This design was run with modified .lib files in place of the original ASAP7 PDK's. Gate delays, capacitances and power were changed (see the excerpt below), so these are not the results of the original ASAP7. The PDK's .lef, .gds and wire RC files are unchanged.

<file path="src/rtl/led_display_mode_scheduler.sv">
// Mode scheduler for the LED pattern generator: manual or auto-cycled mode selection,
// committed only on frame boundaries, with a watchdog that forces a stalled commit.
module led_display_mode_scheduler #(
  parameter int NUM_ROW_ADDR    = 16,
  parameter int MODE_W          = 4,
  parameter int DWELL_FRAMES    = 60,
  parameter int WATCHDOG_CYCLES = 1_000_000,
  parameter int SIMULATION      = 0
) (
  input  logic                   clk_in,
  input  logic                   n_reset_in,
  input  logic [MODE_W-1:0]      manual_mode_in,
  input  logic                   auto_en_in,
  input  logic [2**MODE_W-1:0]   auto_mask_in,
  input  logic                   row_valid_in,
  input  logic                   row_ready_in,
  input  logic [3:0]             row_address_in,
  output logic [MODE_W-1:0]      mode_out,
  output logic                   mode_change_out,
  output logic [15:0]            frame_count_out,
  output logic                   watchdog_out
);
  localparam int NUM_MODES = 2**MODE_W;
  localparam int DWELL     = (SIMULATION != 0) ? 2  : DWELL_FRAMES;
  localparam int WD_LIM    = (SIMULATION != 0) ? 64 : WATCHDOG_CYCLES;
  localparam int DW_W      = $clog2(DWELL + 1);
  localparam int WD_W      = $clog2(WD_LIM + 1);
  localparam logic [3:0] LAST_ROW = 4'(NUM_ROW_ADDR - 1);

  typedef enum logic [1:0] {MANUAL, AUTO, PENDING} state_t;

  state_t            state, state_nxt;
  logic [DW_W-1:0]   dwell, dwell_nxt;
  logic [WD_W-1:0]   wd_cnt, wd_cnt_nxt;
  logic              fe, commit, wd_fire, changing;
  logic [MODE_W-1:0] commit_mode, next_auto;

  assign fe = row_valid_in & row_ready_in & (row_address_in == LAST_ROW);

  // Walk downward so the closest enabled mode above mode_out wins; the
  // i == NUM_MODES step wraps back to mode_out itself, and an empty mask yields 0.
  always_comb begin
    next_auto = '0;
    for (int i = NUM_MODES; i >= 1; i--) begin
      if (auto_mask_in[mode_out + MODE_W'(i)]) next_auto = mode_out + MODE_W'(i);
    end
  end

  always_comb begin
    state_nxt   = state;
    dwell_nxt   = dwell;
    wd_cnt_nxt  = wd_cnt;
    commit      = 1'b0;
    commit_mode = mode_out;
    wd_fire     = 1'b0;
    unique case (state)
      MANUAL: begin
        if (auto_en_in) begin
          state_nxt = AUTO;
          dwell_nxt = '0;
        end else if (manual_mode_in != mode_out) begin
          state_nxt  = PENDING;
          wd_cnt_nxt = '0;
        end
      end
      AUTO: begin
        // Dropping auto_en beats a same-cycle dwell expiry.
        if (!auto_en_in) begin
          state_nxt = MANUAL;
        end else if (fe) begin
          if (dwell == DW_W'(DWELL - 1)) begin
            dwell_nxt   = '0;
            commit      = 1'b1;
            commit_mode = next_auto;
          end else begin
            dwell_nxt = dwell + DW_W'(1);
          end
        end
      end
      PENDING: begin
        commit_mode = manual_mode_in;
        if (manual_mode_in == mode_out) begin
          state_nxt = MANUAL;
        end else if (fe || wd_cnt == WD_W'(WD_LIM - 1)) begin
          commit    = 1'b1;
          wd_fire   = ~fe;
          state_nxt = MANUAL;
        end else begin
          wd_cnt_nxt = wd_cnt + WD_W'(1);
        end
      end
      default: state_nxt = MANUAL;
    endcase
  end

  // A commit that lands on the current mode (auto search wrapped) restarts dwell silently.
  assign changing = commit & (commit_mode != mode_out);

  always_ff @(posedge clk_in or negedge n_reset_in) begin
    if (!n_reset_in) begin
      state           <= MANUAL;
      dwell           <= '0;
      wd_cnt          <= '0;
      mode_out        <= '0;
      mode_change_out <= 1'b0;
      frame_count_out <= '0;
      watchdog_out    <= 1'b0;
    end else begin
      state           <= state_nxt;
      dwell           <= dwell_nxt;
      wd_cnt          <= wd_cnt_nxt;
      mode_change_out <= changing;
      if (changing) begin
        mode_out        <= commit_mode;
        frame_count_out <= '0;
      end else if (fe && frame_count_out != 16'hFFFF) begin
        frame_count_out <= frame_count_out + 16'd1;
      end
      if (wd_fire) watchdog_out <= 1'b1;
    end
  end
endmodule

</file>
<file path="config.mk">
export PLATFORM = asap7
export DESIGN_NAME = led_display_mode_scheduler
export DESIGN_NICKNAME = d
export VERILOG_FILES = /design/src/rtl/led_display_mode_scheduler.sv
export SDC_FILE = /design/constraint.sdc
export NUM_CORES = 1
export LEC_CHECK = 0
export ABC_AREA = 0
export BUFFER_PORTS_ARGS = -buffer_cell BUFx4_ASAP7_75t_R
export CORE_ASPECT_RATIO = 1.25
export CORE_MARGIN = 1
export CORE_UTILIZATION = 45
export CORNER = WC
export CTS_CLUSTER_SIZE = 10
export DETAILED_ROUTE_END_ITERATION = 8
export PLACE_DENSITY_LB_ADDON = 0.2
export RECOVER_POWER = 50
export SKIP_LAST_GASP = 1
export SYNTH_ARGS = -nofsm -noshare
export SYNTH_HDL_FRONTEND = slang
export SYNTH_SLANG_ARGS = --single-unit
export WC_NLDM_LIB_FILES = /design/modified/asap7sc7p5t_AO_RVT_SS_nldm_211120.lib /design/modified/asap7sc7p5t_INVBUF_RVT_SS_nldm_220122.lib /design/modified/asap7sc7p5t_OA_RVT_SS_nldm_211120.lib /design/modified/asap7sc7p5t_SIMPLE_RVT_SS_nldm_211120.lib /design/modified/asap7sc7p5t_SEQ_RVT_SS_nldm_220123.lib
</file>
<file path="constraint.sdc">
# times in ps, capacitances in fF
create_clock -name clk_in -period 1035 [get_ports clk_in]
set_clock_uncertainty 20 [all_clocks]
set_input_delay 207 -clock clk_in [delete_from_list [all_inputs] [get_ports clk_in]]
set_output_delay 207 -clock clk_in [all_outputs]
set_load 5 [all_outputs]
</file>
<file path="asap7_excerpts/config.mk">
# From asap7/config.mk (excerpt)
# A value set with ?= is a default, which the design's own settings replace.
export DONT_USE_CELLS          = *x1p*_ASAP7* *xp*_ASAP7*
export DONT_USE_CELLS          += SDF* ICG*
export PLACE_DENSITY ?= 0.60
export MIN_ROUTING_LAYER       ?= M2
export MIN_CLK_ROUTING_LAYER   ?= M4
export MAX_ROUTING_LAYER       ?= M7
</file>
<file path="asap7_excerpts/tech.lef">
# From asap7/lef/asap7_tech_1x_201209.lef (excerpt)
LAYER M2
  TYPE ROUTING ;
  DIRECTION HORIZONTAL ;
  WIDTH 0.018 ;
  PITCH 0.045 0.036 ;
END M2
LAYER M3
  TYPE ROUTING ;
  DIRECTION VERTICAL ;
  PITCH 0.036 ;
  WIDTH 0.018 ;
END M3
LAYER M4
  TYPE ROUTING ;
  DIRECTION HORIZONTAL ;
  PITCH 0.048 ;
  WIDTH 0.024 ;
END M4
LAYER M5
  TYPE ROUTING ;
  DIRECTION VERTICAL ;
  PITCH 0.048 ;
  WIDTH 0.024 ;
END M5
LAYER M6
  TYPE ROUTING ;
  DIRECTION HORIZONTAL ;
  PITCH 0.064 ;
  WIDTH 0.032 ;
END M6
LAYER M7
  TYPE ROUTING ;
  DIRECTION VERTICAL ;
  PITCH 0.064 ;
  WIDTH 0.032 ;
  TYPE ROUTING ;
  DIRECTION VERTICAL ;
END M7
# From asap7/lef/asap7sc7p5t_28_R_1x_220121a.lef (excerpt)
SITE asap7sc7p5t
  CLASS CORE ;
  SIZE 0.054 BY 0.270 ;
END asap7sc7p5t
</file>
<file path="asap7_excerpts/setRC.tcl">
# From asap7/setRC.tcl (excerpt)
# kohm/um and fF/um, for estimates until the routed wires are extracted.
set_layer_rc -layer M2 -resistance 4.62311E-02 -capacitance 1.84542E-01
set_layer_rc -layer M3 -resistance 3.63251E-02 -capacitance 1.53955E-01
set_layer_rc -layer M4 -resistance 2.03083E-02 -capacitance 1.89434E-01
set_layer_rc -layer M5 -resistance 1.93005E-02 -capacitance 1.71593E-01
set_layer_rc -layer M6 -resistance 1.18619E-02 -capacitance 1.76146E-01
set_layer_rc -layer M7 -resistance 1.25311E-02 -capacitance 1.47030E-01
set_wire_rc -signal -resistance 3.23151E-02 -capacitance 1.73323E-01
set_wire_rc -clock -resistance 5.13971E-02 -capacitance 1.44549E-01
</file>
<file path="asap7_excerpts/modified/cells.lib">
/* modified .lib (not the original values) */
/* An excerpt, not the whole library; the values are the modified ones that the flow read. Cells:
   for some kinds of gate, the type with the most total area after synthesis of the first run. It
   also covers part of the worst setup path after layout of the first run. Some of that path's arcs
   have their delay table, with only the index points near the path's slews and loads. Of an arc's
   conditions, only those that set its delay on the path are kept. The other tables are samples, cut
   to their first index points. All files have the units and conditions of the first. Other cells,
   attributes and tables are omitted. */
/* /design/modified/asap7sc7p5t_AO_RVT_SS_nldm_211120.lib (modified) */
library (asap7sc7p5t_AO_RVT_SS_nldm_211120) {
  delay_model : table_lookup;
  capacitive_load_unit (1,ff);
  leakage_power_unit : "1pW";
  time_unit : "1ps";
  voltage_unit : "1V";
  input_threshold_pct_fall : 50;
  input_threshold_pct_rise : 50;
  nom_voltage : 0.63;
  output_threshold_pct_fall : 50;
  output_threshold_pct_rise : 50;
  slew_lower_threshold_pct_fall : 10;
  slew_lower_threshold_pct_rise : 10;
  slew_upper_threshold_pct_fall : 90;
  slew_upper_threshold_pct_rise : 90;
  lu_table_template (delay_template_7x7_x1) {
    variable_1 : input_net_transition;
    variable_2 : total_output_net_capacitance;
  }
  cell (AO21x1_ASAP7_75t_R) {
    area : 0.08748;
    leakage_power () {
      value : 3191.14;
    }
    pin (Y) {
      direction : output;
      function : "(A1 * A2) + (B)";
      timing () {
        related_pin : "A1";
        timing_sense : positive_unate;
        timing_type : combinational;
        cell_fall (delay_template_7x7_x1) {
          index_1 ("10, 20, 40");
          index_2 ("1.44, 2.88, 5.76, 11.52");
          values ( \
            "22.86, 27.9228, 37.2299, 55.1581", \
            "24.6822, 29.7642, 39.0427, 57.0284", \
            "28.5329, 33.6204, 42.9297, 60.9098" \
          );
        }
      }
    }
    pin (A1) {
      direction : input;
      capacitance : 0.478491;
      rise_capacitance : 0.478491;
      fall_capacitance : 0.471566;
    }
    pin (A2) {
      direction : input;
      capacitance : 0.491274;
      rise_capacitance : 0.491053;
      fall_capacitance : 0.491274;
    }
    pin (B) {
      direction : input;
      capacitance : 0.492101;
      rise_capacitance : 0.488567;
      fall_capacitance : 0.492101;
    }
  }
}
/* /design/modified/asap7sc7p5t_INVBUF_RVT_SS_nldm_220122.lib (modified) */
library (asap7sc7p5t_INVBUF_RVT_SS_nldm_211120) {
  lu_table_template (delay_template_7x7_x1) {
    variable_1 : input_net_transition;
    variable_2 : total_output_net_capacitance;
  }
  cell (BUFx2_ASAP7_75t_R) {
    area : 0.0729;
    leakage_power () {
      value : 2960.86;
    }
    pin (Y) {
      direction : output;
      function : "A";
    }
    pin (A) {
      direction : input;
      capacitance : 0.47611;
      rise_capacitance : 0.47611;
      fall_capacitance : 0.475992;
    }
  }
  cell (BUFx3_ASAP7_75t_R) {
    area : 0.08748;
    pin (Y) {
      direction : output;
      function : "A";
      timing () {
        related_pin : "A";
        timing_sense : positive_unate;
        timing_type : combinational;
        cell_rise (delay_template_7x7_x1) {
          index_1 ("40, 80, 160");
          index_2 ("23.04, 46.08, 92.16");
          values ( \
            "58.06, 93.1094, 163.065", \
            "65.1896, 100.228, 170.193", \
            "75.2536, 110.137, 180.118" \
          );
        }
      }
    }
    pin (A) {
      direction : input;
      capacitance : 0.552445;
      rise_capacitance : 0.552397;
      fall_capacitance : 0.552445;
    }
  }
  cell (INVx1_ASAP7_75t_R) {
    area : 0.04374;
    leakage_power () {
      value : 1067.81;
    }
    pin (Y) {
      direction : output;
      function : "!A";
      timing () {
        related_pin : "A";
        timing_sense : negative_unate;
        timing_type : combinational;
        cell_rise (delay_template_7x7_x1) {
          index_1 ("5, 10, 20");
          index_2 ("0.72, 1.44, 2.88");
          values ( \
            "5.7629, 8.48151, 13.8496", \
            "6.78919, 9.52656, 14.9008", \
            "8.8218, 11.6167, 17.003" \
          );
        }
      }
    }
    pin (A) {
      direction : input;
      capacitance : 0.549828;
      rise_capacitance : 0.549828;
      fall_capacitance : 0.549206;
    }
  }
}
/* /design/modified/asap7sc7p5t_OA_RVT_SS_nldm_211120.lib (modified) */
library (asap7sc7p5t_OA_RVT_SS_nldm_211120) {
  lu_table_template (delay_template_7x7_x1) {
    variable_1 : input_net_transition;
    variable_2 : total_output_net_capacitance;
  }
  cell (OA211x2_ASAP7_75t_R) {
    area : 0.11664;
    leakage_power () {
      value : 2783.45;
    }
    pin (Y) {
      direction : output;
      function : "(A1 * B * C) + (A2 * B * C)";
      timing () {
        related_pin : "A2";
        timing_sense : positive_unate;
        timing_type : combinational;
        cell_fall (delay_template_7x7_x1) {
          index_1 ("10, 20");
          index_2 ("1.44, 2.88");
          values ( \
            "31.004, 34.7958", \
            "32.5207, 36.3035" \
          );
        }
      }
    }
    pin (A1) {
      direction : input;
      capacitance : 0.37559;
      rise_capacitance : 0.373545;
      fall_capacitance : 0.37559;
    }
    pin (A2) {
      direction : input;
      capacitance : 0.399564;
      rise_capacitance : 0.399564;
      fall_capacitance : 0.399191;
    }
    pin (B) {
      direction : input;
      capacitance : 0.302902;
      rise_capacitance : 0.302902;
      fall_capacitance : 0.298746;
    }
    pin (C) {
      direction : input;
      capacitance : 0.311379;
      rise_capacitance : 0.311379;
      fall_capacitance : 0.305663;
    }
  }
}
/* /design/modified/asap7sc7p5t_SIMPLE_RVT_SS_nldm_211120.lib (modified) */
library (asap7sc7p5t_SIMPLE_RVT_SS_nldm_211120) {
  lu_table_template (delay_template_7x7_x1) {
    variable_1 : input_net_transition;
    variable_2 : total_output_net_capacitance;
  }
  power_lut_template (power_template_7x7_x1) {
    variable_1 : input_transition_time;
    variable_2 : total_output_net_capacitance;
  }
  cell (AND2x2_ASAP7_75t_R) {
    area : 0.08748;
    pin (Y) {
      direction : output;
      function : "(A * B)";
      timing () {
        related_pin : "B";
        timing_sense : positive_unate;
        timing_type : combinational;
        cell_rise (delay_template_7x7_x1) {
          index_1 ("80, 160");
          index_2 ("1.44, 2.88");
          values ( \
            "35.3091, 39.5504", \
            "44.5564, 48.9691" \
          );
        }
      }
    }
    pin (A) {
      direction : input;
      capacitance : 0.510145;
      rise_capacitance : 0.510145;
      fall_capacitance : 0.498356;
    }
    pin (B) {
      direction : input;
      capacitance : 0.559042;
      rise_capacitance : 0.558472;
      fall_capacitance : 0.559042;
    }
  }
  cell (AND3x1_ASAP7_75t_R) {
    area : 0.08748;
    leakage_power () {
      value : 1824.44;
    }
    pin (Y) {
      direction : output;
      function : "(A * B * C)";
    }
    pin (A) {
      direction : input;
      capacitance : 0.625482;
      rise_capacitance : 0.623632;
      fall_capacitance : 0.625482;
    }
    pin (B) {
      direction : input;
      capacitance : 0.582692;
      rise_capacitance : 0.582692;
      fall_capacitance : 0.572262;
    }
    pin (C) {
      direction : input;
      capacitance : 0.581791;
      rise_capacitance : 0.581791;
      fall_capacitance : 0.569346;
    }
  }
  cell (NAND2x1_ASAP7_75t_R) {
    area : 0.08748;
    leakage_power () {
      value : 1019.9;
    }
    pin (Y) {
      direction : output;
      function : "(!A) + (!B)";
      timing () {
        related_pin : "A";
        timing_sense : negative_unate;
        timing_type : combinational;
        cell_rise (delay_template_7x7_x1) {
          index_1 ("5, 10, 20");
          index_2 ("0.72, 1.44");
          values ( \
            "9.51061, 12.5263", \
            "10.5553, 13.5968", \
            "12.803, 15.8261" \
          );
        }
      }
      internal_power () {
        related_pin : "B";
        rise_power (power_template_7x7_x1) {
          index_1 ("5, 10");
          index_2 ("0.72, 1.44");
          values ( \
            "0.120771, 0.124548", \
            "0.11581, 0.12054" \
          );
        }
      }
    }
    pin (A) {
      direction : input;
      capacitance : 0.869405;
      rise_capacitance : 0.869405;
      fall_capacitance : 0.838875;
    }
    pin (B) {
      direction : input;
      capacitance : 0.868977;
      rise_capacitance : 0.868891;
      fall_capacitance : 0.868977;
    }
  }
  cell (NOR2x1_ASAP7_75t_R) {
    area : 0.08748;
    leakage_power () {
      value : 1623.04;
    }
    pin (Y) {
      direction : output;
      function : "(!A * !B)";
      timing () {
        related_pin : "A";
        timing_sense : negative_unate;
        timing_type : combinational;
        cell_rise (delay_template_7x7_x1) {
          index_1 ("5, 10");
          index_2 ("0.72, 1.44");
          values ( \
            "13.3869, 17.851", \
            "14.9537, 19.4509" \
          );
        }
      }
    }
    pin (A) {
      direction : input;
      capacitance : 1.05303;
      rise_capacitance : 1.02266;
      fall_capacitance : 1.05303;
    }
    pin (B) {
      direction : input;
      capacitance : 1.07033;
      rise_capacitance : 1.07033;
      fall_capacitance : 1.0684;
    }
  }
  cell (OR3x1_ASAP7_75t_R) {
    area : 0.08748;
    leakage_power () {
      value : 1730.51;
    }
    pin (Y) {
      direction : output;
      function : "(A) + (B) + (C)";
      internal_power () {
        related_pin : "C";
        rise_power (power_template_7x7_x1) {
          index_1 ("5, 10");
          index_2 ("0.72, 1.44");
          values ( \
            "0.0614234, 0.0636266", \
            "0.0601957, 0.0623995" \
          );
        }
      }
    }
    pin (A) {
      direction : input;
      capacitance : 0.61508;
      rise_capacitance : 0.61508;
      fall_capacitance : 0.614252;
    }
    pin (B) {
      direction : input;
      capacitance : 0.572211;
      rise_capacitance : 0.564826;
      fall_capacitance : 0.572211;
    }
    pin (C) {
      direction : input;
      capacitance : 0.572795;
      rise_capacitance : 0.562789;
      fall_capacitance : 0.572795;
    }
  }
  cell (OR5x1_ASAP7_75t_R) {
    area : 0.11664;
    pin (Y) {
      direction : output;
      function : "(A) + (B) + (C) + (D) + (E)";
      timing () {
        related_pin : "B";
        timing_sense : positive_unate;
        timing_type : combinational;
        cell_fall (delay_template_7x7_x1) {
          index_1 ("10, 20");
          index_2 ("1.44, 2.88");
          values ( \
            "47.1069, 54.5113", \
            "48.2828, 55.6594" \
          );
        }
      }
    }
    pin (A) {
      direction : input;
      capacitance : 0.541025;
      rise_capacitance : 0.541025;
      fall_capacitance : 0.538693;
    }
    pin (B) {
      direction : input;
      capacitance : 0.486908;
      rise_capacitance : 0.479923;
      fall_capacitance : 0.486908;
    }
    pin (C) {
      direction : input;
      capacitance : 0.485177;
      rise_capacitance : 0.476085;
      fall_capacitance : 0.485177;
    }
    pin (D) {
      direction : input;
      capacitance : 0.486611;
      rise_capacitance : 0.475901;
      fall_capacitance : 0.486611;
    }
    pin (E) {
      direction : input;
      capacitance : 0.52827;
      rise_capacitance : 0.516453;
      fall_capacitance : 0.52827;
    }
  }
  cell (TIEHIx1_ASAP7_75t_R) {
    area : 0.04374;
    leakage_power () {
      value : 1.55736;
    }
    pin (H) {
      direction : output;
      function : "1";
    }
  }
  cell (XNOR2x1_ASAP7_75t_R) {
    area : 0.17496;
    pin (Y) {
      direction : output;
      function : "(A * B) + (!A * !B)";
      timing () {
        related_pin : "B";
        timing_sense : positive_unate;
        timing_type : combinational;
        when : "A";
        cell_fall (delay_template_7x7_x1) {
          index_1 ("10, 20, 40");
          index_2 ("0.72, 1.44, 2.88");
          values ( \
            "15.611, 17.7522, 21.6459", \
            "17.6751, 19.8185, 23.7056", \
            "21.4752, 23.5987, 27.4867" \
          );
        }
      }
    }
    pin (A) {
      direction : input;
      capacitance : 1.15627;
      rise_capacitance : 1.14635;
      fall_capacitance : 1.15627;
    }
    pin (B) {
      direction : input;
      capacitance : 1.16359;
      rise_capacitance : 1.15881;
      fall_capacitance : 1.16359;
    }
  }
  cell (XNOR2x2_ASAP7_75t_R) {
    area : 0.16038;
    leakage_power () {
      value : 5247.94;
    }
    pin (Y) {
      direction : output;
      function : "(A * B) + (!A * !B)";
    }
    pin (A) {
      direction : input;
      capacitance : 0.748819;
      rise_capacitance : 0.748143;
      fall_capacitance : 0.748819;
    }
    pin (B) {
      direction : input;
      capacitance : 0.712797;
      rise_capacitance : 0.712797;
      fall_capacitance : 0.642128;
    }
  }
}
/* /design/modified/asap7sc7p5t_SEQ_RVT_SS_nldm_220123.lib (modified) */
library (asap7sc7p5t_SEQ_RVT_SS_nldm_220123) {
  lu_table_template (delay_template_7x7) {
    variable_1 : input_net_transition;
    variable_2 : total_output_net_capacitance;
  }
  power_lut_template (passive_power_template_7x1) {
    variable_1 : input_transition_time;
  }
  cell (DFFASRHQNx1_ASAP7_75t_R) {
    area : 0.37908;
    leakage_power () {
      value : 6407.02;
    }
    pin (QN) {
      direction : output;
      function : "IQN";
      timing () {
        related_pin : "CLK";
        timing_sense : non_unate;
        timing_type : rising_edge;
        cell_rise (delay_template_7x7) {
          index_1 ("20, 40");
          index_2 ("5.76, 11.52");
          values ( \
            "78.699, 103.138", \
            "83.063, 107.541" \
          );
        }
      }
    }
    pin (CLK) {
      direction : input;
      capacitance : 0.499079;
      rise_capacitance : 0.499079;
      fall_capacitance : 0.498405;
      internal_power () {
        when : "(!D * !RESETN * !SETN * !QN)";
        rise_power (passive_power_template_7x1) {
          index_1 ("5, 10");
          values ( \
            "0.171937, 0.170664" \
          );
        }
      }
    }
    pin (D) {
      direction : input;
      capacitance : 0.606983;
      rise_capacitance : 0.606983;
      fall_capacitance : 0.599947;
    }
    pin (RESETN) {
      direction : input;
      capacitance : 0.809629;
      rise_capacitance : 0.809629;
      fall_capacitance : 0.806226;
    }
    pin (SETN) {
      direction : input;
      capacitance : 1.18037;
      rise_capacitance : 1.18037;
      fall_capacitance : 1.17978;
    }
    ff (IQN,IQNN) {
      clear : "!SETN";
      clocked_on : "CLK";
      next_state : "!D";
      preset : "!RESETN";
    }
  }
}
</file>
Results with the modified .lib:
-- After elaboration in Yosys (flattened, before gate mapping)
Index checks and enable logic that the tools add are counted.
- flip-flop bits (word level): 50
- output and inout port bits: 22
- word-level logic and storage cells: 152
- $lt $le $gt $ge: 16
- equality and inequality tests: 19
- $add $sub $neg: 18
- bitwise logic cells: 4
- multiplexer cells: 79
- reductions and logical operators: 9
- operators by type and width (operator ; number):
    $lt 4x5->1 const B ; 16
    $mux 20 ; 4
    $mux 4 ; 19
    $bmux 1 s4 ; 16
    $pmux 20 s2 ; 1
    $add 4x4->4 const B ; 8
    $mux 16 ; 2
    $mux 1 ; 24
    $mux 6 ; 4
    $add 20x1->20 const B ; 1
    $eq 20x20->1 const B ; 1
    $add 16x1->16 const B ; 1
    $add 4x3->4 const B ; 4
    $ne 16x16->1 const B ; 1
    $ne 2x2->1 const B ; 8
    $pmux 6 s2 ; 1
    $mux 2 ; 5
    $add 4x2->4 const B ; 2
    $ne 4x4->1 ; 2
    $pmux 4 s2 ; 1
    $add 6x1->6 const B ; 1
    $eq 6x6->1 const B ; 1
    $ne 3x3->1 const B ; 2
    $pmux 2 s3 ; 1
    other kinds (15) ; 19

-- Depth between registers and ports, before layout
Gate-level depths: netlist of the first run.
- word-level depth: 25
- depth in mapped cells: 17
- mapped depth without buffers: 13

-- Least setup slack after synthesis of the first run
Ideal clock, no wire load.
- path kind: input-to-reg
- from: input auto_mask_in[12]
- to: register frame_count_out[10]
- arrival time: 638.5 ps
- path buffers: 1
- required time: 994.1 ps
- cell stages on the path: 14
- setup time: 20.9 ps
- setup slack: 355.5 ps
- cells stage by stage: NAND2x1 -> OA211x2 -> OR3x1 -> AO21x1 -> AND2x2 -> OA211x2 -> OR5x1 -> OA211x2 -> OA211x2 -> XNOR2x1 -> OR5x1 -> OAI21x1 -> BUFx6f -> AND3x4
- longest elaborated chain between the ends: 25
- RTL lines (item ; RTL line ; RTL):
    start, declared ; 14 ; input logic [2**MODE_W-1:0] auto_mask_in,
    $bmux 1 s4 ; 45 ; if (auto_mask_in[mode_out + MODE_W'(i)]) next_auto = mode_out + MODE_W'(i);
    $mux 1 (not written as such) ; 45 ;
    $mux 4 (15 in a row) ; 45 ;
    $mux 4 * ; 45 ;
    $mux 4 * ; 71 ; if (dwell == DW_W'(DWELL - 1)) begin
    $mux 4 * ; 70 ; end else if (fe) begin
    $mux 4 * ; 68 ; if (!auto_en_in) begin
    $pmux 4 s2 * ; 56 ; unique case (state)
    $ne 4x4->1 * ; 97 ; assign changing = commit & (commit_mode != mode_out);
    $and 1x1->1 * ; 97 ;
    $mux 16 or $reduce_bool 2->1 (tied branches) ; n/a ;
    end signal, assigned ; 117 ; frame_count_out <= frame_count_out + 16'd1;
    end, declared ; 20 ; output logic [15:0] frame_count_out,
Every way passes the cells marked *; elsewhere a longest branch is shown, timed or not. The select of a mux whose other input is x is not followed.
A chain may end at the register's enable or synchronous reset.

-- Final worst setup path of the first run
- from: register mode_out[1]
- to: register frame_count_out[7]
- longest elaborated chain between the ends: 25
- RTL lines (item ; RTL line ; RTL):
    start, declared ; 18 ; output logic [MODE_W-1:0] mode_out,
    start signal, assigned ; 114 ; mode_out <= commit_mode;
    $add 4x4->4 or $bmux 1 s4 (tied branches) ; 45 ;
    $bmux 1 s4 or $mux 1 (tied branches) ; 45 ;
    $mux 1 (not written as such) or $mux 4 (tied branches) ; 45 ;
    $mux 4 (15 in a row) ; 45 ;
    $mux 4 ; 71 ;
    $mux 4 ; 70 ;
    $mux 4 ; 68 ;
    $pmux 4 s2 ; 56 ;
    $ne 4x4->1 ; 97 ;
    $and 1x1->1 * ; 97 ;
    $mux 16 or $reduce_bool 2->1 (tied branches) ; n/a ;
Marks and branches as above.

-- Use of the excerpt's cells after synthesis of the first run
- instances and area (cell ; number ; area (um^2)):
    DFFASRHQNx1 ; 50 ; 18.954
    OR3x1 ; 61 ; 5.336
    NAND2x1 ; 59 ; 5.161
    AO21x1 ; 54 ; 4.724
    OA211x2 ; 40 ; 4.666
    XNOR2x2 ; 27 ; 4.330
    AND3x1 ; 37 ; 3.237
    AND2x2 ; 34 ; 2.974
    INVx1 ; 55 ; 2.406
    BUFx2 ; 23 ; 1.677
    NOR2x1 ; 16 ; 1.400
    OR5x1 ; 7 ; 0.816
    BUFx3 ; 3 ; 0.262
    XNOR2x1 ; 1 ; 0.175
    TIEHIx1 ; 1 ; 0.044
    other types (24) ; 188 ; 23.518
    all cells ; 656 ; 79.680

-- Slew, load and delay along the final worst setup path of the first run
With extracted wires. A load is pins plus wire; the timer also models wire resistance, so a delay can differ from the table's value at that load.
- path kind: reg-to-reg
- launch clock arrival: 56.8 ps
- arc by arc (cell ; timing arc ; edge in and out ; wire delay to the input (ps) ; input transition (ps) ; fanout ; load (fF) ; arc delay (ps) ; arrival at the output (ps)):
    DFFASRHQNx1 ; CLK to QN ; rise to rise ; 0.0 ; 29.6 ; 8 ; 8.67 ; 92.0 ; 148.9
    BUFx3 ; A to Y ; rise to rise ; 1.7 ; 93.0 ; 54 ; 37.57 ; 83.2 ; 233.7
    AND2x2 ; B to Y ; rise to rise ; 13.3 ; 147.4 ; 2 ; 1.56 ; 43.4 ; 290.5
    XNOR2x2 ; B to Y ; rise to fall ; 0.1 ; 17.3 ; 8 ; 6.41 ; 40.3 ; 330.9
    OR3x1 ; A to Y ; fall to fall ; 1.1 ; 26.3 ; 1 ; 0.56 ; 28.9 ; 360.8
    AO21x1 ; A1 to Y ; fall to fall ; 0.0 ; 11.8 ; 4 ; 3.52 ; 30.2 ; 391.0
    AND2x2 ; A to Y ; fall to fall ; 0.3 ; 28.1 ; 6 ; 4.01 ; 33.3 ; 424.6
    OA211x2 ; C to Y ; fall to fall ; 0.2 ; 21.0 ; 1 ; 0.62 ; 35.4 ; 460.2
    OR5x1 ; E to Y ; fall to fall ; 0.0 ; 12.4 ; 1 ; 0.52 ; 46.4 ; 506.6
    OA211x2 ; A2 to Y ; fall to fall ; 0.0 ; 15.4 ; 1 ; 0.43 ; 29.2 ; 535.8
    OA211x2 ; A2 to Y ; fall to fall ; 0.0 ; 11.9 ; 2 ; 2.19 ; 33.2 ; 569.0
    XNOR2x1 ; B to Y ; fall to fall ; 0.2 ; 17.6 ; 1 ; 0.61 ; 16.8 ; 586.0
    OR5x1 ; B to Y ; fall to fall ; 0.0 ; 19.0 ; 3 ; 2.10 ; 51.5 ; 637.6
    OAI21x1 ; A2 to Y ; fall to rise ; 0.1 ; 27.6 ; 19 ; 17.01 ; 74.6 ; 712.3
    AND3x1 ; A to Y ; rise to rise ; 5.4 ; 163.6 ; 1 ; 0.76 ; 47.4 ; 765.1
- arrival time: 765.2 ps
- required time: 1053.6 ps
- setup slack: 288.4 ps

Results with the modified .lib:
==> impl_metrics.json, run 1 <==
{
  "postSynthAreaPerCell_sq_um": 0.1215,
  "crit_arrival_ps": 765,
  "finalCriticalPeriod_ps": 746.6,
  "drv.max_cap_violation_count": 0,
  "place.detailed.instances": 832,
  "finalHoldViolCount": 0,
  "grt_usage_pct": 9.441,
  "worst-path-max-fanout": 54,
  "synthesis.area_sq_um": 79.68,
  "ir_worst_vdd_uv": 1056,
  "synthesized_area_fraction_occupied_by_adder_cells_pct": 0,
  "route.detailed.vias_per_inst": 7.676,
  "final.fill_count": 997,
  "initial_utilization_pct": 46.21,
  "finalSetupViolations": 0,
  "crit_top_cell": "OA211x2_ASAP7_75t_R",
  "grt_pass1_vias": 5908,
  "critPathBufInv": 1,
  "timing.critical_path.slowest_cell_delay_ps": 92,
  "slew_viol_final": 0,
  "maximum_clock_rate_mhz": 1339,
  "rsz_0062_raised_after_global_routing": "no",
  "worst_path_dominant_cell_family": "simple AND/OR/NAND/NOR gates",
  "synthXorXnorAreaFrac_pct": 7.264,
  "grt_start_max_net_pins": 55,
  "critical_path.cell_chain": "BUFx3, AND2x2, XNOR2x2, OR3x1, AO21x1, AND2x2, OA211x2, OR5x1, OA211x2, OA211x2, XNOR2x1, OR5x1, OAI21x1, AND3x1",
  "postSynthCellCount": 656,
  "ctsResizeCount": 0,
  "cts_inserted_buffers": 5,
  "worst_slew_pin_slew_ps": 281.4,
  "tritoncts": "done",
  "portBuffers": 50,
  "antenna_left": 0,
  "io_pins": 51,
  "site_row_count": 54,
  "clk-insertion-delay-late_ps": 59,
  "outcome": "finished, final reports clean",
  "nets": 760,
  "clock_sinks": 50,
  "synth_simple_gate_area_share_pct": 32.61,
  "die_area_sq_um": 234.6,
  "ys.flop_type": "DFFASRHQNx1_ASAP7_75t_R",
  "antenna_cells_inserted": 0,
  "critPathRequiredTime_ps": 1054,
  "timing.hold.worst.class": "reg2reg",
  "synth_compound_area_share_pct": 29.33,
  "routed_via_count": 6440,
  "async_flop_share_pct": 100.0,
  "detailedPlacementHpwl_mm": 1.456,
  "ctsLongestPathBuffers": 2,
  "p_leak_uw": 1.382,
  "share_of_the_clock_period_used_by_the_worst_path_pct": 72.13,
  "finalSetupTns_ps": 0,
  "die-height_um": 16.88,
  "cts.htree.levels": 2,
  "crit_slowest_cell": "DFFASRHQNx1_ASAP7_75t_R",
  "drt-initial-drc-count": 202,
  "post_synth_num_cell_types": 39,
  "synth.yosys.seq_area_share_pct": 23.79,
  "placeableCoreArea_sq_um": 172.4,
  "synth_comb_area_leader": "simple AND/OR/NAND/NOR gates",
  "floorplan.die.width_um": 13.90,
  "post-cts-setup-buffer-count": 0,
  "grt-ovfl-total": 0,
  "ys_warn_count": 1,
  "post-route-util_pct": 50.92,
  "detailed_router_iteration_count_before_antenna_repair": 4,
  "yosys_register_bits": 50,
  "drive_gt1_share_pct": 32.42,
  "crit_type": "reg2reg",
  "cts_root_buffer": "BUFx4_ASAP7_75t_R",
  "layout.cells.most_common_list": "OR3x1_ASAP7_75t_R (61), NAND2x1_ASAP7_75t_R (59), BUFx4_ASAP7_75t_R (56), INVx1_ASAP7_75t_R (55), AO21x1_ASAP7_75t_R (54)",
  "gp_routability_congestion": 0.6151,
  "multi_input_comb_area_sq_um": 55.14,
  "area_delta_synth_final_pct": 10.19,
  "fin_hold_ws_ps": 28.23,
  "wirelength_mm": 1.830,
  "grt_pass1_wl_mm": 2.904,
  "power_density_nw_per_um2": 4164,
  "holdBufCountCts": 0,
  "wl_per_cell_um": 2.181,
  "slew_headroom_pct": 12.07,
  "worst_setup_hold_path_clk_slew_ps": 30,
  "post_layout_nonfiller_instances": 839,
  "sequential_cell_area_sq_um": 18.95,
  "most_common_cell_after_layout_fill_and_taps_aside": "OR3x1_ASAP7_75t_R",
  "critical_path.endpoint_type": "register",
  "remaining_routing_drc_violations": 0,
  "worstSetupStartpointType": "register"
}
## final cells by class
| class | count | share of cell area, % |
|---|---|---|
| Clock buffer | 7 | 0.8137 |
| Multi-Input combinational cell | 517 | 62.80 |
| Tie cell | 50 | 2.491 |
| Tap cell | 108 | 3.587 |
| Timing Repair Buffer | 52 | 5.978 |
| Inverter | 55 | 2.740 |
| Sequential cell | 50 | 21.59 |
## final timing paths
path	endpoint	slack, ps	start	cells after the start
worst max-delay path	frame_count_out[7]$_DFFE_PN0P_	288	mode_out[1]$_DFFE_PN0P_	14
worst min-delay path	watchdog_out$_DFFE_PN0P_	28	watchdog_out$_DFFE_PN0P_	1
worst max register to register	frame_count_out[7]$_DFFE_PN0P_	288	mode_out[1]$_DFFE_PN0P_	14
worst min register to register	watchdog_out$_DFFE_PN0P_	28	watchdog_out$_DFFE_PN0P_	1
max in group asynchronous	frame_count_out[0]$_DFFE_PN0P_	741	n_reset_in	1
min in group asynchronous	wd_cnt[14]$_DFFE_PN0P_	194	n_reset_in	1
## layer usage
layer / GRT usage (%) / wire length, um
M7: 0 / 0
M5: 2.851 / 69
M3: 21.89 / 1011
M2: 19.36 / 620
M4: 1.264 / 129
M6: 0 / 0
## state kept, by name, summed over array words and instances, names as in the netlist
register         flops
dwell                6
mode_out             4
wd_cnt              20
frame_count_out     16
mode_change_out      1
watchdog_out         1
state                2
## where the power goes
| part | switching (uW) | internal, uW |
|---|---|---|
| registers | 16.1 | 37.6 |
| clock network | 14.0 | 11.3 |
| logic | 162 | 124 |
## Yosys cell counts, drive strengths merged, types with 5 or more instances
master      n  area share [%]
AND2       38             4.5
AND3       39             4.6
AND4        8             1.0
AO21       55             6.1
AO211       5             1.5
AO22        6            0.99
AO32        7             1.0
AOI21       9             1.3
AOI211      5             1.1
BUF        33             3.9
DFFASRHQN  50              24
INV        55             3.0
NAND2      59             6.5
NAND3       6             1.2
NOR2       16             1.8
NOR3        5             1.0
OA21       37             4.7
OA211      40             5.9
OAI21      33             4.8
OR2        17             1.9
OR3        61             6.7
OR4        15             1.9
OR5         7             1.0
XNOR2      28             5.7
XOR2        8             1.6
## cells by family after synthesis
family | Yosys count
AO/OA/AOI/OAI | 206
XOR/XNOR | 36
buffers and inverters | 88
flip-flops | 50
other | 1
AND/OR/NAND/NOR | 275
## stage by stage
step / area [sq um] / setup WS (ps) / power [uW]
detailed placement: 87.12 / 277.8 / 337.2
floorplan: 81.82 / 355.5 / 299.4
global route: 87.80 / 274.8 / 380.1
global placement: 87.12 / 285.1 / 335.3
finish: 87.80 / 288.4 / 365.6
CTS: 87.83 / 300.8 / 362.9
Power figures use the tool's default switching activity.
==> inputs of run 2 (changes only) <==
==> constraint.sdc (replaced) <==
# times in ps, capacitances in fF
create_clock -name clk_in -period 690 [get_ports clk_in]
set_clock_uncertainty 20 [all_clocks]
set_input_delay 138 -clock clk_in [delete_from_list [all_inputs] [get_ports clk_in]]
set_output_delay 138 -clock clk_in [all_outputs]
set_load 5 [all_outputs]
Results with the modified .lib:
==> run 2 against run 1 <==
Against the previous run:
- critical path type unchanged
- via count shrank 0.23%
- sequential power grew 42%
- worst hold slack lost 1.2 ps
- largest power group unchanged
- critical path depth grew 1
- largest cell class unchanged
==> impl_metrics.json, run 2 (same netlist as run 1, synthesis figures left out) <==
{
  "placeableCoreArea_sq_um": 172.4,
  "pwr-share-clk_pct": 6.7,
  "critPathRequiredTime_ps": 709,
  "ir_worst_vdd_uv": 1425,
  "design_power_total_uw": 546.7,
  "area_delta_synth_final_pct": 11.25,
  "die_area_sq_um": 234.6,
  "grt_usage_pct": 9.286,
  "rsz_0062_raised_after_global_routing": "no",
  "grt_start_max_net_pins": 51,
  "crit_arrival_ps": 668,
  "die-height_um": 16.88,
  "cts_root_buffer": "BUFx4_ASAP7_75t_R",
  "grt-ovfl-total": 0,
  "routed_via_count": 6425,
  "cts.htree.levels": 2,
  "layout.cells.most_common_list": "OR3x1_ASAP7_75t_R (61), NAND2x1_ASAP7_75t_R (59), INVx1_ASAP7_75t_R (55), AO21x1_ASAP7_75t_R (54), BUFx4_ASAP7_75t_R (54)",
  "remaining_routing_drc_violations": 0,
  "wirelength_mm": 1.808,
  "wl_per_cell_um": 2.132,
  "maximum_clock_rate_mhz": 1539,
  "nets": 770,
  "most_common_cell_after_layout_fill_and_taps_aside": "OR3x1_ASAP7_75t_R",
  "register_with_the_most_flip_flops": "wd_cnt",
  "slew_viol_final": 0,
  "outcome": "finished, final reports clean",
  "route.detailed.vias_per_inst": 7.577,
  "finalSetupViolations": 0,
  "portBuffers": 50,
  "slew_headroom_pct": 11.69,
  "antenna_left": 0,
  "final.fill_count": 972,
  "crit_slowest_cell": "DFFASRHQNx1_ASAP7_75t_R",
  "finalHoldViolCount": 0,
  "tritoncts": "done",
  "ctsLongestPathBuffers": 2,
  "post-cts-setup-buffer-count": 0,
  "worstSetupStartpointType": "register",
  "power_density_nw_per_um2": 6167,
  "detailed_router_iteration_count_before_antenna_repair": 6,
  "grt_pass1_wl_mm": 2.851,
  "critical_path.cell_chain": "BUFx2, OA21x2, AOI21x1, OR3x1, AO21x1, AND2x2, AND3x1, AND5x1, AO32x1, AO21x1, NOR3x1, OR5x1, OAI21x1, BUFx3, AND3x1",
  "seq_power_share_pct": 14.0,
  "initial_utilization_pct": 46.21,
  "grt_pass1_vias": 5876,
  "worst_setup_hold_path_clk_slew_ps": 31,
  "drive_gt1_share_pct": 33.24,
  "clock_sinks": 50,
  "share_of_the_clock_period_used_by_the_worst_path_pct": 94.15,
  "site_row_count": 54,
  "comb_power_share_pct": 79.3,
  "crit_type": "reg2reg",
  "p_leak_uw": 1.420,
  "wl_m2_um": 623,
  "timing.hold.worst.class": "reg2reg",
  "timing.critical_path.slowest_cell_delay_ps": 95,
  "ctsResizeCount": 0,
  "finalSetupTns_ps": 0,
  "cts_inserted_buffers": 5,
  "largest_register_ff_count": 20,
  "drt-initial-drc-count": 140,
  "largestRegisters": "wd_cnt: 20 flops, frame_count_out: 16 flops, dwell: 6 flops",
  "finalCriticalPeriod_ps": 649.6,
  "power.switching_fraction_pct": 52.11,
  "drv.max_cap_violation_count": 0,
  "critical_path.endpoint_type": "register",
  "detailedPlacementHpwl_mm": 1.480,
  "highest-signal-layer": "M5",
  "io_pins": 51,
  "switching_power_uw": 284.9,
  "worst_slew_pin_slew_ps": 282.6,
  "routed-wl-m3_mm": 1.001,
  "gp_routability_congestion": 0.6126,
  "holdBufCountCts": 0,
  "clk-insertion-delay-late_ps": 59,
  "intPower_uw": 260.4,
  "m4_wirelength_um": 123,
  "worst-path-max-fanout": 19,
  "floorplan.die.width_um": 13.90,
  "antenna_cells_inserted": 0
}
==> run 2: cell types whose count changed in the layout (fill, tap and decap cells not counted), sizes merged <==
cell	previous run	this run
BUF	59	68
==> run 2: final cells by class <==
| class | count | area (sq um) | area share [%] |
|---|---|---|---|
| Clock buffer | 6 | 0.6561 | 0.7401 |
| Tap cell | 108 | 3.149 | 3.553 |
| Inverter | 55 | 2.406 | 2.714 |
| Sequential cell | 50 | 18.95 | 21.38 |
| Tie cell | 50 | 2.187 | 2.467 |
| Timing Repair Buffer | 62 | 6.153 | 6.941 |
| Multi-Input combinational cell | 517 | 55.14 | 62.20 |
==> run 2: per-stage QoR <==
step,cells,cell area [sq um],utilization [%],setup slack [ps],hold WS (ps)
after floorplan,705,81.82,-,79.54,25.47
after global placement,842,88.11,51.10,49.86,28.04
after detailed placement,842,88.11,51.10,45.16,28.88
after CTS,848,88.76,51.48,69.51,28.31
after global routing,848,88.65,51.41,25.69,30.34
final,848,88.65,51.41,40.39,27.01
==> run 2: power groups by stage <==
stage / clock [uW] / sequential [uW] / combinational (uW)
after floorplan: 0 / 70.7 / 378
after global placement: 0 / 77.1 / 429
after detailed placement: 0 / 77.6 / 430
after CTS: 37.6 / 76.5 / 431
after global routing: 39.3 / 77.8 / 452
final: 36.8 / 76.4 / 433
==> run 2: worst max-delay path, delay by kind of cell, from the launching register on <==
family | cells | cell delay, ps
buffers and inverters | 2 | 98
and+or+nand+nor | 7 | 247
AOI/OAI and AO/OA | 6 | 159
DFF | 1 | 95
==> run 2: worst paths after layout <==
check / start / end / slack [ps] / depth (start not counted)
setup / recovery: mode_out[2]$_DFFE_PN0P_ / frame_count_out[8]$_DFFE_PN0P_ / 40 / 15
min in group asynchronous: n_reset_in / wd_cnt[16]$_DFFE_PN0P_ / 119 / 1
setup reg to reg: mode_out[2]$_DFFE_PN0P_ / frame_count_out[8]$_DFFE_PN0P_ / 40 / 15
hold / removal: watchdog_out$_DFFE_PN0P_ / watchdog_out$_DFFE_PN0P_ / 27 / 1
hold reg to reg: watchdog_out$_DFFE_PN0P_ / watchdog_out$_DFFE_PN0P_ / 27 / 1
max in group asynchronous: n_reset_in / frame_count_out[6]$_DFFE_PN0P_ / 468 / 1
==> run 2: layer usage <==
metal | vias up | GRT usage (%)
M1 | 2472 | -
M2 | 3574 | 19.00
M3 | 339 | 21.92
M4 | 40 | 1.028
M5 | 0 | 2.552
M6 | 0 | 0
M7 | - | 0
==> inputs of run 3 (changes only) <==
--- a/config.mk
+++ b/config.mk
@@ -5,9 +5,9 @@
 export SDC_FILE = /design/constraint.sdc
 export NUM_CORES = 1
 export LEC_CHECK = 0
-export ABC_AREA = 0
+export ABC_AREA = 1
 export BUFFER_PORTS_ARGS = -buffer_cell BUFx4_ASAP7_75t_R
-export CORE_ASPECT_RATIO = 1.25
+export CORE_ASPECT_RATIO = 2
 export CORE_MARGIN = 1
 export CORE_UTILIZATION = 45
 export CORNER = WC
Results with the modified .lib:
==> run 3 against run 2 <==
Against the previous run:
- final area shrank 0.77%
- clock-buffer cell count is the same
- die area shrank 0.96%
- combinational power shrank 21%
- sequential share of layout area grew 0.17 points
- sequential power shrank 9.2%
- core utilization grew 0.47 points
- routed wire length shrank 3.1%
- global-route usage grew 0.11 points
- setup slack gained 60 ps
- worst hold slack gained 8.6 ps
- fmax grew 10%
- largest power group unchanged
==> impl_metrics.json, run 3 <==
{
  "hold_depth": 1,
  "synthesis.area_sq_um": 77.68,
  "postSynthCellCount": 694,
  "final.fill_count": 942,
  "area_delta_synth_final_pct": 13.23,
  "grt_pass1_wl_mm": 2.761,
  "power.switching_fraction_pct": 55.05,
  "drive_gt1_share_pct": 22.17,
  "maximum_clock_rate_mhz": 1696,
  "post-cts-setup-buffer-count": 0,
  "drv.max_cap_violation_count": 0,
  "wl_per_cell_um": 1.902,
  "drt-initial-drc-count": 134,
  "placeableCoreArea_sq_um": 169.5,
  "routed_via_count": 5786,
  "outcome": "finished, final reports clean",
  "post-route-util_pct": 51.88,
  "setup_ws_ps": 100.5,
  "synth_top_cell_area_share_pct": 24.40,
  "timing.hold.worst.class": "reg2reg",
  "largest_register_ff_count": 20,
  "gp_routability_congestion": 0.6024,
  "route.detailed.vias_per_inst": 6.282,
  "grt_usage_pct": 9.393,
  "crit_slowest_cell": "DFFASRHQNx1_ASAP7_75t_R",
  "yosys.cell_count.top_type": "INVx1_ASAP7_75t_R",
  "cts_inserted_buffers": 5,
  "antenna_cells_inserted": 0,
  "cts_root_buffer": "BUFx4_ASAP7_75t_R",
  "ctsLongestPathBuffers": 2,
  "rsz_0062_raised_after_global_routing": "no",
  "most_common_cell_after_layout_fill_and_taps_aside": "INVx1_ASAP7_75t_R",
  "critical_path_stages": 21,
  "clock_sinks": 50,
  "ys.flop_type": "DFFASRHQNx1_ASAP7_75t_R",
  "async_flop_share_pct": 100.0,
  "finalCriticalPeriod_ps": 589.5,
  "worst-path-max-fanout": 24,
  "finalHoldViolCount": 0,
  "depth_of_the_most_critical_reg_to_reg_path": 21,
  "antenna_left": 0,
  "initial_utilization_pct": 45.82,
  "largestRegisters": "wd_cnt: 20 flops, frame_count_out: 16 flops, dwell: 6 flops",
  "io_pins": 51,
  "yosys_register_bits": 50,
  "m4_wirelength_um": 76,
  "critical_path.cell_chain": "INVx2, NAND2x1, AOI21x1, OAI21x1, NAND2x1, AND2x2, AOI21x1, NOR2x1, OAI21x1, AOI21x1, OAI21x1, AOI21x1, OAI21x1, AOI21x1, OAI21x1, NAND2x1, AOI21x1, OAI21x1, OAI21x1, BUFx3, AND2x4",
  "floorplan.die.width_um": 11.29,
  "detailedPlacementHpwl_mm": 1.445,
  "register_with_the_most_flip_flops": "wd_cnt",
  "ys_warn_count": 1,
  "crit_type": "reg2reg",
  "netlist.top_cell.by_area": "DFFASRHQNx1_ASAP7_75t_R",
  "grt_start_max_net_pins": 51,
  "seq_power_share_pct": 15.3,
  "grt_pass1_vias": 5813,
  "portBuffers": 50,
  "holdBufCountCts": 0,
  "critPathRequiredTime_ps": 711,
  "die_area_sq_um": 232.3,
  "intPower_uw": 203.1,
  "wirelength_mm": 1.752,
  "ctsResizeCount": 0,
  "switching_power_uw": 250.4,
  "pwr-share-clk_pct": 9.9,
  "finalSetupTns_ps": 0,
  "slew_headroom_pct": 9.409,
  "wl_m2_um": 485,
  "crit_top_cell": "OAI21x1_ASAP7_75t_R",
  "share_of_the_clock_period_used_by_the_worst_path_pct": 85.43,
  "post_synth_num_cell_types": 38,
  "tritoncts": "done",
  "ir_worst_vdd_uv": 1530,
  "power_density_nw_per_um2": 5171,
  "grt-ovfl-total": 0,
  "clk-insertion-delay-late_ps": 62,
  "routed-wl-m3_mm": 1.119,
  "worst_setup_hold_path_clk_slew_ps": 35,
  "crit_arrival_ps": 611,
  "detailed_router_iteration_count_before_antenna_repair": 4,
  "die-height_um": 20.58,
  "timing.critical_path.slowest_cell_delay_ps": 105,
  "synth_area_leaders": "DFFASRHQNx1_ASAP7_75t_R (24%), NAND2x1_ASAP7_75t_R (14%), AOI21x1_ASAP7_75t_R (8.9%)",
  "nets": 813,
  "p_leak_uw": 1.400,
  "worstSetupStartpointType": "register",
  "layout.cells.most_common_list": "INVx1_ASAP7_75t_R (141), NAND2x1_ASAP7_75t_R (120), AOI21x1_ASAP7_75t_R (59), OAI21x1_ASAP7_75t_R (55), BUFx4_ASAP7_75t_R (54)",
  "slew_viol_final": 0,
  "dpl_worst_slack_ps": 115.2,
  "worst_slew_pin_slew_ps": 289.9,
  "worst_path_dominant_cell_family": "compound AO/OA/AOI/OAI gates",
  "comb_power_share_pct": 74.8,
  "most_numerous_cell_types_in_the_synthesized_netlist": "INVx1_ASAP7_75t_R (141), NAND2x1_ASAP7_75t_R (120), AOI21x1_ASAP7_75t_R (59), OAI21x1_ASAP7_75t_R (55), AO21x1_ASAP7_75t_R (51)",
  "postSynthAreaPerCell_sq_um": 0.1119,
  "site_row_count": 68,
  "critical_path.endpoint_type": "register",
  "critPathBufInv": 2,
  "remaining_routing_drc_violations": 0,
  "finalSetupViolations": 0,
  "cts.htree.levels": 2,
  "synth.yosys.seq_area_share_pct": 24.40
}
run 3: cell types whose count changed after synthesis, sizes merged, moves of 22 or more:
cell | previous run | this run
OA211 | 40 | 2
XNOR2 | 28 | 6
AOI21 | 9 | 59
OAI21 | 33 | 55
NAND2 | 59 | 130
AND3 | 39 | 13
OR3 | 61 | 33
INV | 55 | 149
run 3: path summary, 6_finish.rpt:
kind	slack, ps	to	startpoint
min in group asynchronous	117	wd_cnt[11]$_DFFE_PN0P_	n_reset_in
max in group asynchronous	469	frame_count_out[5]$_DFFE_PN0P_	n_reset_in
max	101	frame_count_out[6]$_DFFE_PN0P_	mode_out[0]$_DFFE_PN0P_
min	36	dwell[5]$_DFFE_PN0P_	dwell[5]$_DFFE_PN0P_
max reg2reg	101	frame_count_out[6]$_DFFE_PN0P_	mode_out[0]$_DFFE_PN0P_
min reg2reg	36	dwell[5]$_DFFE_PN0P_	dwell[5]$_DFFE_PN0P_
run 3: stage by stage:
| step | power, uW | cells | instance area (sq um) | hold slack, ps |
|---|---|---|---|---|
| after floorplan | 355.8 | 743 | 79.83 | 33.07 |
| after global placement | 406.0 | 913 | 87.03 | 35.46 |
| after detailed placement | 408.9 | 913 | 87.03 | 36.14 |
| after CTS | 455.5 | 921 | 88.00 | 35.36 |
| after global routing | 474.0 | 921 | 87.96 | 36.94 |
| final | 454.8 | 921 | 87.96 | 35.56 |
run 3: metal layers:
metal,GRT usage [%],part of all wire (%),up-vias
M7,0,0,-
M1,-,-,2330
M6,0,0,0
M4,1.273,4.3,47
M5,3.107,4.0,0
M2,15.22,28,3182
M3,24.50,64,227
run 3: area by class of cell:
cell class	count	area [sq um]	share of cell area (%)
sequential	50	18.95	21.55
inverter	149	6.707	7.625
clock buffer	6	0.7727	0.8785
tie	50	2.187	2.486
clock inverter	2	0.2041	0.2321
timing repair buffer	55	5.497	6.249
tap	136	3.966	4.509
multi-input combinational	473	49.67	56.47
run 3: power by group through the flow:
stage / combinational [uW] / clock (uW) / sequential (uW)
floorplan: 288 / 0 / 67.5
global placement: 336 / 0 / 70.0
detailed placement: 338 / 0 / 70.5
CTS: 340 / 46.4 / 69.4
global route: 355 / 48.2 / 70.6
finish: 340 / 45.2 / 69.4
run 3: kinds of logic after synthesis:
kind of cell | synth area share (%)
xor+xnor | 6.419
compound gates | 27.78
other cells | 0.05631
buf+inv | 11.60
flops | 24.40
simple gates | 29.75
